## config.mk

```make
export PLATFORM = ihp-sg13g2
export DESIGN_NAME = pole_parallel_pipe
export DESIGN_NICKNAME = d
export VERILOG_FILES = /design/src/rtl/pole_parallel_pipe.sv
export SDC_FILE = /design/constraint.sdc
export NUM_CORES = 2
export LEC_CHECK = 0
export BUFFER_PORTS_ARGS = -buffer_cell sg13g2_buf_2
export CORE_ASPECT_RATIO = 0.5
export CORE_MARGIN = 22
export CORE_UTILIZATION = 45
export CTS_CLUSTER_SIZE = 8
export DETAILED_ROUTE_END_ITERATION = 8
export PLACE_DENSITY = 0.63
export SKIP_CTS_REPAIR_TIMING = 1
export SLEW_MARGIN = 5
export SYNTH_ARGS = -nofsm -noshare
export SYNTH_HDL_FRONTEND = slang
export SYNTH_SLANG_ARGS = --single-unit
```

## constraint.sdc

```tcl
create_clock -name clk -period 4.1 [get_ports clk]
set_input_delay 0.82 -clock clk [delete_from_list [all_inputs] [get_ports clk]]
set_output_delay 0.82 -clock clk [all_outputs]
set_load 0.02 [all_outputs]
```

## src/rtl/pole_parallel_pipe.sv

```systemverilog
// Pipelined direct-form FIR: delay line, registered products, registered full-width sum,
// then a saturating output register. Double-buffered coefficients allow glitch-free bank swaps.
module pole_parallel_pipe #(
    parameter int DW   = 12,
    parameter int CW   = 12,
    parameter int TAPS = 7,
    parameter int OW   = 26,
    parameter int AW   = 4
) (
    input  logic                 clk,
    input  logic                 rst,
    input  logic                 in_valid,
    input  logic signed [DW-1:0] in_data,
    input  logic                 clr,
    input  logic                 coef_we,
    input  logic        [AW-1:0] coef_addr,
    input  logic signed [CW-1:0] coef_wdata,
    input  logic                 coef_swap,
    output logic                 out_valid,
    output logic signed [OW-1:0] out_data,
    output logic                 out_sat
);

    localparam int PW = DW + CW;
    localparam int SW = PW + $clog2(TAPS);
    localparam logic signed [SW-1:0] SAT_MAX = (SW'(1) <<< (OW - 1)) - SW'(1);
    localparam logic signed [SW-1:0] SAT_MIN = ~SAT_MAX;

    logic signed [CW-1:0] shadow [TAPS];
    logic signed [CW-1:0] active [TAPS];
    logic signed [DW-1:0] tap    [TAPS];
    logic signed [PW-1:0] prod   [TAPS];
    logic signed [SW-1:0] sum;
    logic                 v1, v2, v3;

    logic signed [SW-1:0] sum_next;
    logic signed [OW-1:0] sat_data;
    logic                 sat_flag;

    // NOTE: the banks are plain registers rather than a RAM, so they can be cleared on reset.
    always_ff @(posedge clk) begin
        if (rst) begin
            for (int k = 0; k < TAPS; k++) begin
                shadow[k] <= '0;
                active[k] <= '0;
            end
        end else begin
            // The swap reads shadow before this edge's write lands, so a colliding write stays shadow-only.
            if (coef_swap) active <= shadow;
            for (int k = 0; k < TAPS; k++) begin
                if (coef_we && coef_addr == AW'(k)) shadow[k] <= coef_wdata;
            end
        end
    end

    // NOTE: every variable written here gets a default first so no latch is inferred.
    always_comb begin
        sum_next = '0;
        for (int k = 0; k < TAPS; k++) sum_next = sum_next + SW'(prod[k]);
    end

    always_comb begin
        sat_data = sum[OW-1:0];
        sat_flag = 1'b0;
        if (sum > SAT_MAX) begin
            sat_data = SAT_MAX[OW-1:0];
            sat_flag = 1'b1;
        end else if (sum < SAT_MIN) begin
            sat_data = SAT_MIN[OW-1:0];
            sat_flag = 1'b1;
        end
    end

    // NOTE: sequential state uses non-blocking assignments so every stage samples pre-edge values.
    always_ff @(posedge clk) begin
        if (rst || clr) begin
            for (int k = 0; k < TAPS; k++) begin
                tap[k]  <= '0;
                prod[k] <= '0;
            end
            sum       <= '0;
            v1        <= 1'b0;
            v2        <= 1'b0;
            v3        <= 1'b0;
            out_valid <= 1'b0;
            if (rst) begin
                out_data <= '0;
                out_sat  <= 1'b0;
            end
        end else begin
            v1 <= in_valid;
            if (in_valid) begin
                tap[0] <= in_data;
                for (int k = 1; k < TAPS; k++) tap[k] <= tap[k-1];
            end

            v2 <= v1;
            if (v1) begin
                for (int k = 0; k < TAPS; k++) prod[k] <= PW'(tap[k]) * PW'(active[k]);
            end

            v3 <= v2;
            if (v2) sum <= sum_next;

            // Output register holds its last value between valid pulses.
            out_valid <= v3;
            if (v3) begin
                out_data <= sat_data;
                out_sat  <= sat_flag;
            end
        end
    end

endmodule

```

## ihp-sg13g2_excerpts/config.mk

```make
# Excerpt of ihp-sg13g2/config.mk
# A value set with ?= is a default, which the design's own settings replace.
export DONT_USE_CELLS += \
sg13g2_lgcp_1 \
sg13g2_sighold \
sg13g2_slgcp_1 \
sg13g2_dfrbp_2
export MIN_ROUTING_LAYER    ?= Metal2
export MAX_ROUTING_LAYER    ?= Metal5
```

## ihp-sg13g2_excerpts/tech.lef

```lef
# Excerpt of ihp-sg13g2/lef/sg13g2_tech.lef
LAYER Metal1
  TYPE ROUTING ;
  DIRECTION HORIZONTAL ;
  PITCH 0.42 ;
  WIDTH 0.16 ;
END Metal1
LAYER Metal2
  TYPE ROUTING ;
  DIRECTION VERTICAL ;
  PITCH 0.48 ;
  WIDTH 0.20 ;
END Metal2
LAYER Metal3
  TYPE ROUTING ;
  DIRECTION HORIZONTAL ;
  PITCH 0.42 ;
  WIDTH 0.20 ;
END Metal3
LAYER Metal4
  TYPE ROUTING ;
  DIRECTION VERTICAL ;
  PITCH 0.48 ;
  WIDTH 0.20 ;
END Metal4
LAYER Metal5
  TYPE ROUTING ;
  DIRECTION HORIZONTAL ;
  PITCH 0.42 ;
  WIDTH 0.20 ;
END Metal5
# Excerpt of ihp-sg13g2/lef/sg13g2_stdcell.lef
SITE CoreSite
  CLASS CORE ;
  SIZE 0.48 BY 3.78 ;
END CoreSite
```

## ihp-sg13g2_excerpts/setRC.tcl

```tcl
# Excerpt of ihp-sg13g2/setRC.tcl
# Resistance in kohm and capacitance in pF, per um of wire. Final timing uses extracted values instead.
set_layer_rc -layer Metal2 -resistance 2.53519E-03 -capacitance 1.69121E-04
set_layer_rc -layer Metal3 -resistance 1.54329E-03 -capacitance 1.82832E-04
set_layer_rc -layer Metal4 -resistance 6.31424E-04 -capacitance 1.66454E-04
set_layer_rc -layer Metal5 -resistance 6.84051E-04 -capacitance 8.57431E-05
set_wire_rc -signal -resistance 2.07259E-03 -capacitance 1.73072E-04
set_wire_rc -clock -resistance 2.48603E-03 -capacitance 1.44812E-04
```

## ihp-sg13g2_excerpts/cells.lib

```liberty
/* An excerpt, not the whole library; the values are those that the flow read. Cells: for some kinds
   of gate, the type with the most total area after synthesis. Some cells of the worst setup path
   after layout are included. Some of that path's arcs have their delay table, with only the index
   points near the path's slews and loads. Of an arc's conditions, only those that set its delay on
   the path are kept. The other tables are samples, cut to their first index points. Other cells,
   attributes and tables are omitted. */
/* ihp-sg13g2/lib/sg13g2_stdcell_typ_1p20V_25C.lib */
library (sg13g2_stdcell_typ_1p20V_25C) {
  delay_model : table_lookup;
  capacitive_load_unit (1,pf);
  leakage_power_unit : "1pW";
  time_unit : "1ns";
  voltage_unit : "1V";
  nom_temperature : 25;
  nom_voltage : 1.2;
  operating_conditions (sg13g2_stdcell_typ_1p20V_25C) {
    process : 1;
    temperature : 25;
    voltage : 1.2;
  }
  power_lut_template (POWER_7x7ds1) {
    variable_1 : input_transition_time;
    variable_2 : total_output_net_capacitance;
  }
  lu_table_template (TIMING_DELAY_7x7ds1) {
    variable_1 : input_net_transition;
    variable_2 : total_output_net_capacitance;
  }
  power_lut_template (passive_POWER_7x1ds1) {
    variable_1 : input_transition_time;
  }
  cell (sg13g2_a221oi_1) {
    area : 14.5152;
    pin (Y) {
      direction : "output";
      function : "!((A1*A2)+(B1*B2)+C1)";
      max_capacitance : 0.3;
      timing () {
        related_pin : "B1";
        timing_sense : negative_unate;
        timing_type : combinational;
        when : "(A1 * !A2 * B2 * !C1)";
        cell_rise (TIMING_DELAY_7x7ds1) {
          index_1 ("0.0186, 0.0966");
          index_2 ("0.001, 0.0234, 0.039");
          values ( \
            "0.0954356, 0.296232, 0.433787", \
            "0.122105, 0.32595, 0.464102" \
          );
        }
      }
    }
    pin (A1) {
      direction : "input";
      capacitance : 0.00296655;
    }
    pin (A2) {
      direction : "input";
      capacitance : 0.00300247;
    }
    pin (B1) {
      direction : "input";
      capacitance : 0.00292453;
    }
    pin (B2) {
      direction : "input";
      capacitance : 0.00302059;
    }
    pin (C1) {
      direction : "input";
      capacitance : 0.0028559;
    }
  }
  cell (sg13g2_and2_2) {
    area : 10.8864;
    pin (X) {
      direction : "output";
      function : "(A*B)";
      max_capacitance : 0.6;
      timing () {
        related_pin : "B";
        timing_sense : positive_unate;
        timing_type : combinational;
        cell_rise (TIMING_DELAY_7x7ds1) {
          index_1 ("0.0186, 0.0966");
          index_2 ("0.001, 0.0468, 0.078");
          values ( \
            "0.0863817, 0.164218, 0.208246", \
            "0.119986, 0.198528, 0.24261" \
          );
        }
      }
    }
    pin (A) {
      direction : "input";
      capacitance : 0.00253864;
    }
    pin (B) {
      direction : "input";
      capacitance : 0.00255322;
    }
  }
  cell (sg13g2_buf_2) {
    area : 9.072;
    pin (X) {
      direction : "output";
      function : "A";
      max_capacitance : 0.6;
      timing () {
        related_pin : "A";
        timing_sense : positive_unate;
        timing_type : combinational;
        cell_rise (TIMING_DELAY_7x7ds1) {
          index_1 ("0.0186, 0.0966");
          index_2 ("0.001, 0.0468");
          values ( \
            "0.0560683, 0.126202", \
            "0.0935084, 0.164723" \
          );
        }
      }
    }
    pin (A) {
      direction : "input";
      capacitance : 0.00261926;
    }
  }
  cell (sg13g2_dfrbpq_1) {
    area : 48.9888;
    cell_leakage_power : 510.516;
    pin (Q) {
      direction : "output";
      function : "IQ";
      max_capacitance : 0.3;
    }
    pin (CLK) {
      direction : "input";
      capacitance : 0.00276968;
      internal_power () {
        rise_power (passive_POWER_7x1ds1) {
          index_1 ("0.0186, 0.0966, 0.174");
          values ( \
            "0.0110468, 0.0106605, 0.0106869" \
          );
        }
      }
    }
    pin (D) {
      direction : "input";
      capacitance : 0.00141962;
    }
    pin (RESET_B) {
      direction : "input";
      capacitance : 0.00508666;
    }
    ff (IQ,IQN) {
      clear : "RESET_B'";
      clocked_on : "CLK";
      next_state : "D";
    }
  }
  cell (sg13g2_nand2_1) {
    area : 7.2576;
    cell_leakage_power : 81.2456;
    pin (Y) {
      direction : "output";
      function : "!(A*B)";
      max_capacitance : 0.3;
    }
    pin (A) {
      direction : "input";
      capacitance : 0.00288593;
    }
    pin (B) {
      direction : "input";
      capacitance : 0.00297812;
    }
  }
  cell (sg13g2_o21ai_1) {
    area : 9.072;
    pin (Y) {
      direction : "output";
      function : "!((A1+A2)*B1)";
      max_capacitance : 0.3;
      timing () {
        related_pin : "A2";
        timing_sense : negative_unate;
        timing_type : combinational;
        cell_rise (TIMING_DELAY_7x7ds1) {
          index_1 ("0.0186, 0.0966, 0.174");
          index_2 ("0.001, 0.0234");
          values ( \
            "0.0584838, 0.216364", \
            "0.0878974, 0.251992", \
            "0.108542, 0.286795" \
          );
        }
      }
    }
    pin (A1) {
      direction : "input";
      capacitance : 0.00337155;
    }
    pin (A2) {
      direction : "input";
      capacitance : 0.0033406;
    }
    pin (B1) {
      direction : "input";
      capacitance : 0.00320963;
    }
  }
  cell (sg13g2_xnor2_1) {
    area : 14.5152;
    cell_leakage_power : 194.767;
    pin (Y) {
      direction : "output";
      function : "!(A^B)";
      max_capacitance : 0.3;
      internal_power () {
        related_pin : "B";
        rise_power (POWER_7x7ds1) {
          index_1 ("0.0186, 0.0966, 0.174");
          index_2 ("0.001, 0.0234, 0.039");
          values ( \
            "0.00795466, 0.0079216, 0.00774113", \
            "0.00761747, 0.00777512, 0.00773681", \
            "0.00762305, 0.00778906, 0.00773407" \
          );
        }
      }
    }
    pin (A) {
      direction : "input";
      capacitance : 0.00562179;
    }
    pin (B) {
      direction : "input";
      capacitance : 0.00508831;
    }
  }
}
```

======== Word-level counts from Yosys, hierarchy flattened ========
Memories as Yosys holds them, arrays and structs flattened.
Cells that the tools add are included.
W data, S select, Z words.
cells by class
  add/subtract/negate cells ............... 6
  multipliers ............................. 7
  divide/modulo/power cells ............... 0
  order comparisons ....................... 2
  equal/unequal tests ..................... 7
  shift operators ......................... 0
  muxes and demuxes ....................... 32
  bitwise operators ....................... 14
  reduce and logical (&&, ||, !) cells .... 11
operators with widths
  kind                    number
  $mul A12 B12 Y24        7
  $mux W24                7
  $mux W26                5
  $mux W12                7
  $add A27 B24 Y27        3
  $add A26 B24 Y27        1
  $gt A27 B26 Y1 const B  1
  $lt A27 B26 Y1 const B  1
  $add A25 B24 Y26        1
  $add A24 B24 Y25        1
  $or A1 B1 Y1            14
  $mux W1                 13
  $eq A4 B3 Y1 const B    3
  $eq A4 B2 Y1 const B    2
  $logic_and A1 B1 Y1     7
  $eq A4 B1 Y1 const B    1
  $logic_not A4 Y1        1
  $ne A2 B2 Y1 const B    1
  $reduce_and A2 Y1       1
  $reduce_bool A2 Y1      1
  $logic_or A1 B1 Y1      1
storage, ports and cells
  bits in registers ....................... 226
  latch bits .............................. 0
  memory bits (writable) .................. 252
  bits in read-only memories .............. 0
  input bits .............................. 34
  word-level logic and storage cells ...... 102
  memories kept ........................... 2
memories
  memory  words  width  rd ports  clocked after memory_dff  wr ports  RTL line  text
  prod    7      24     7         0                         7         32        logic signed [PW-1:0] prod [TAPS];
  tap     7      12     7         0                         7         31        logic signed [DW-1:0] tap [TAPS];

======== Depth between registers and ports, before layout ========
  depth after elaboration ................. 6
  mapped depth ............................ 39
  depth with buffers taken out ............ 29

======== Worst setup path before layout ========
No wires, ideal clock.
  path kind ............................... register -> register
  start ................................... memory prod[5][3] (netlist bit)
  end ..................................... register sum[26]
  library setup time ...................... 0.121 ns
  arrival time ............................ 3.947 ns
  setup slack ............................. 0.033 ns
  stages on the path, launching flop included .. 36
  path buffers ............................ 8
  path through ............................ dfrbpq_1 buf_2 xnor2_1 xnor2_1 buf_2 mux2_1 or4_1 buf_1 and3_1 nor2_1 xor2_1 a21oi_1 a21o_1 buf_2 a221oi_1 nor4_1 a221oi_1 buf_2 o21ai_1 buf_4 nor3_1 nor4_1 or3_1 a21oi_1 a21o_1 buf_2 a221oi_1 nor3_2 nor2b_1 a21o_1 buf_4 mux2_1 a221oi_1 xnor2_1 a21oi_1 nor2_1
RTL lines
  element               RTL line  text
  from (decl)           32
  to (signal assigned)  103       if (v2) sum <= sum_next;
  to (decl)             33        logic signed [SW-1:0] sum;

======== The excerpt's cells in the synthesized netlist ========
instances and area
  library cell                   number  total area (sq um)
  xnor2_1                        1776    25779.0
  dfrbpq_1                       478     23416.6
  nand2_1                        1992    14457.1
  o21ai_1                        1060    9616.3
  buf_2                          183     1660.2
  a221oi_1                       112     1625.7
  and2_2                         1       10.9
  types not in the excerpt (30)  6452    59012.4
  total                          12054   135578.3

======== Cell delays on the worst setup path of the routed design ========
Extracted parasitics: loads include the wires, and delays are computed at the effective capacitance, not at the whole load.
start of the path
  path kind ............................... register -> register
  clock arrival at the launching flip-flop .. 0.3627 ns
arc by arc
  library cell     arc       edge in and out  wire delay to the input (ns)  input slew (ns)  fanout  load capacitance (pF)  cell delay (ns)  arrival at the output (ns)
  dfrbpq_1         CLK -> Q  rise -> rise     0.0000                        0.0236           5       0.0212                 0.2174           0.5801
  buf_4            A -> X    rise -> rise     0.0002                        0.0932           8       0.0470                 0.1481           0.7284
  nand2_1          B -> Y    rise -> fall     0.0003                        0.0631           1       0.0068                 0.0749           0.8037
  xor2_1           A -> X    fall -> fall     0.0001                        0.0551           1       0.0078                 0.1199           0.9236
  xnor2_1          A -> Y    fall -> fall     0.0001                        0.0680           3       0.0172                 0.1637           1.0874
  o21ai_1          A2 -> Y   fall -> rise     0.0002                        0.1193           2       0.0083                 0.1489           1.2365
  and2_1           A -> X    rise -> rise     0.0001                        0.1246           3       0.0127                 0.1426           1.3792
  buf_2            A -> X    rise -> rise     0.0001                        0.0644           5       0.0229                 0.1118           1.4911
  or3_1            C -> X    rise -> rise     0.0001                        0.0572           1       0.0046                 0.0850           1.5762
  mux2_1           A0 -> X   rise -> rise     0.0001                        0.0318           1       0.0056                 0.0980           1.6743
  nand4_1          B -> Y    rise -> fall     0.0000                        0.0412           1       0.0076                 0.1313           1.8057
  xnor2_1          A -> Y    fall -> rise     0.0001                        0.1269           3       0.0207                 0.2122           2.0179
  [10 not listed]  n/a       n/a              n/a                           n/a              n/a     n/a                    n/a              n/a
  a21oi_2          A1 -> Y   rise -> fall     0.0001                        0.1827           2       0.0078                 0.1018           3.2980
  o21ai_1          A2 -> Y   fall -> rise     0.0001                        0.0688           2       0.0102                 0.1440           3.4421
  a21oi_2          A1 -> Y   rise -> fall     0.0000                        0.1432           1       0.0038                 0.0816           3.5238
  o21ai_1          A2 -> Y   fall -> rise     0.0000                        0.0524           1       0.0048                 0.0983           3.6221
  and2_2           B -> X    rise -> rise     0.0000                        0.0856           5       0.0198                 0.1473           3.7694
  o21ai_1          A2 -> Y   rise -> fall     0.0002                        0.0622           2       0.0079                 0.0833           3.8530
  a21o_1           A1 -> X   fall -> fall     0.0001                        0.1059           2       0.0079                 0.1442           3.9972
  a21o_1           A2 -> X   fall -> fall     0.0001                        0.0410           1       0.0040                 0.1183           4.1156
  o21ai_1          B1 -> Y   fall -> rise     0.0000                        0.0344           5       0.0226                 0.1096           4.2252
  o21ai_1          A1 -> Y   rise -> fall     0.0003                        0.2534           1       0.0038                 0.1171           4.3426
  a21o_1           A1 -> X   fall -> fall     0.0000                        0.0689           1       0.0037                 0.1191           4.4617
  a221oi_1         B1 -> Y   fall -> rise     0.0000                        0.0293           1       0.0031                 0.1183           4.5801
end of the path
  arrival time ............................ 4.5801 ns
  data required time ...................... 4.3254 ns
  setup slack ............................. -0.2547 ns

==> metrics.csv <==
stage,metric,value,unit
run_status,run status,"finished, violations left",
run_status,failing checks,"fanout limit, setup timing",
timing,min Tclk post-route,4.35,ns
worst_setup_path,Crit Path Class,reg -> reg,
pwr,Total Power,11.4,mW
synth,Seq cells post-synth,478,
synth,area fraction of the dominant cell type after synthesis,0.190,
global_routing,initial antenna violation count,0,
worst_setup_path,CP Capture Type,register,
synth,multiplexer share of the synthesized area,0.00455,
global_routing,total global routing overflow,0,
final_layout,sequential cell area,23600,um2
synth,"top cells by count, synth","nand2_1, xnor2_1, nor2_1, buf_1, o21ai_1",
worst_setup_path,"Req. time, crit path",4.33,ns
floorplan,IO Count,62,
timing,Final Setup Violations,10,
global_routing,vias in the first global route,73345,
final_layout,synth-to-layout area growth,11.1,%
final_layout,multi-input logic area,99100,um2
cts,clk buf depth,3,
drt,ANT nets after route,0,
synth,largest family of logic cells by synthesized area,simple AND/OR/NAND/NOR gates,
timing,Tightest Pin Transition,0.763,ns
flow_run,Max Cap Viol,0,
synth,synth warn,2,
synth,Synth cell types,37,
global_routing,GRT Util Overall,0.108,
floorplan,die width,820,um
timing,RSZ-0062 raised after global routing,true,
global_routing,first-pass GRT wire length,473000,um
drt,Detailed Route Iter0 Violations,3818,
timing,Max Clock Skew,0.0245,ns
final_layout,layout cell share with drive strength beyond 1,0.0602,
synth,xor/xnor cell area share of the yosys netlist,0.237,
worst_setup_path,R2R setup slack,-0.25,ns
worst_setup_path,Crit Path Max Fanout,8,
worst_setup_path,worst flop-to-flop path startpoint,active[28],
worst_hold_path,hold crit path type,reg -> reg,
placed_design,DP Wirelength,257000,um
timing,max-fanout violation count,2,
timing,"Hold Violations, Final",0,
floorplan,# Taps,0,
synth,"Primary FF master, synth",dfrbpq_1,
cts,CTS Buf Count,77,
drt,DR WL/cell,23.0,um
worst_setup_path,CP dominant cell by count,o21ai_1,
floorplan,total core area,299000,um2
final_layout,Layout Utilization,0.504,
floorplan,Starting Density,0.453,
worst_setup_path,CP startpoint kind,register,
synth,cell taking the most area after synthesis,xnor2_1,
timing,Max Slew Vio Count,0,
final_layout,final std cells w/o fill,13527,
final_layout,Final #Nets,13555,
placed_design,placed insts,13195,
timing,Slew headroom,0.696,
cts,CTS Sinks,478,
drt,DRC viols,0,
placed_design,PortBufs,61,
cts,CTS H-Tree Depth,4,
worst_setup_path,Worst path slowest cell,dfrbpq_1,
floorplan,row cnt,102,
timing,hold slack,0.282,ns
worst_hold_path,hold path start,out_data[9],
worst_setup_path,CP max stage delay,0.22,ns
synth,synthesized cell area,136000,um2
drt,final wirelength,310000,um
pwr,Pleak,9870,nW
cts,CTS tree,built,
final_layout,# fillers,18537,
drt,DR vias,76865,
pwr,P per Cell Area,75.4,nW/um2
synth,Simple-Gate Fraction of Synth Area,0.299,
cts,clk slew on worst S/H paths,0.03,ns
floorplan,Die Area,354000,um2
drt,routed vias/inst,5.68,
synth,register area share after synthesis,0.173,
global_routing,largest net degree at the start of global routing,17,
placed_design,routability cong.,0.485,
cts,Worst-Skew Late Latency,0.37,ns
synth,most frequent cell after synthesis,nand2_1,
synth,synthesized area per cell,11.2,um2
timing,period utilization,1.06,
synth,compound-cell area share of the yosys netlist,0.183,
worst_setup_path,crit path DAT,4.58,ns
timing,fmax,230,MHz
placed_design,Placement Setup Slack,-0.300,ns
worst_setup_path,Worst setup startpoint,active[28],
timing,Setup WS post-layout,-0.255,ns
pwr,worst vdd ir,6.12,mV
cts,root buf cell,buf_16,
floorplan,die height,432,um
synth,cell count after synthesis,12054,
synth,Synth area leaders,"xnor2_1, dfrbpq_1, nand2_1",
drt,Initial DRT Pass Iterations,5,
## cell type report
cell class / count / share of cell area
multi-input combinational: 9824 / 0.657
sequential: 478 / 0.156
timing repair buffer: 2307 / 0.126
clock buffer: 81 / 0.0244
tie: 478 / 0.0230
inverter: 355 / 0.0128
antenna: 3 / 0.000108
clock inverter: 1 / 0.0000482
## placed cells by master (no fill, tap or decap), types with 290 or more instances in the layout
| cell type | synthesis | layout |
|---|---|---|
| nand2_1 | 1992 | 1928 |
| buf_2 | 183 | 290 |
| buf_1 | 1068 | 1888 |
| and2_1 | 379 | 375 |
| xor2_1 | 440 | 440 |
| o21ai_1 | 1060 | 1060 |
| nand2b_1 | 476 | 473 |
| or2_1 | 321 | 320 |
| inv_1 | 355 | 354 |
| a21oi_1 | 1001 | 945 |
| tiehi | 1 | 478 |
| xnor2_1 | 1776 | 1776 |
| nor2_1 | 1107 | 1070 |
| dfrbpq_1 | 478 | 403 |
## cell families after synthesis
family / count (synthesis)
simple gates: 5019
compound gates: 2555
xor+xnor: 2216
buf+inv: 1751
flops: 478
mux: 34
other cells: 1
## through the flow
| step | area, um2 | TNS, ns |
|---|---|---|
| final | 151000 | -1.17 |
| after global routing | 151000 | -9.54 |
| after CTS | 147000 | -3.53 |
| after detailed placement | 143000 | -2.42 |
| after global placement | 143000 | -1.21 |
| after floorplan | 139000 | 0 |
## power breakdown
| part | internal (mW) | switching, mW |
|---|---|---|
| registers | 6.36 | 0.0199 |
| logic | 0.153 | 0.339 |
| clock network | 2.87 | 1.62 |
| total | 9.38 | 1.98 |
## worst max-delay path, delay by kind of cell (launching register included)
kind	cells	cell delay (ns)
AO/OA/AOI/OAI	16	1.83
XOR/XNOR	3	0.49
buffers and inverters	5	0.60
flip-flops	1	0.22
multiplexers	1	0.10
AND/OR/NAND/NOR	8	0.95
## final timing paths
| kind | to | cells after the start |
|---|---|---|
| setup / recovery | prod[4][22] | 33 |
| hold / removal | out_data[9] | 2 |
| setup reg to reg | prod[4][22] | 33 |
| hold reg to reg | out_data[9] | 2 |
## routing by layer
layer	global-route usage	wire length (um)	vias up
Metal5	0.000312	441	-
Metal4	0.00155	10800	21
Metal3	0.191	146000	1728
Metal2	0.244	153000	33896
Metal1	-	-	41220
## state kept, by name, summed over array words and instances (netlist names)
signal     cells
active        84
out_data      26
out_sat        1
out_valid      1
prod         168
shadow        84
sum           27
tap           84
v1             1
v2             1
v3             1
Power figures use the tool's default switching activity.
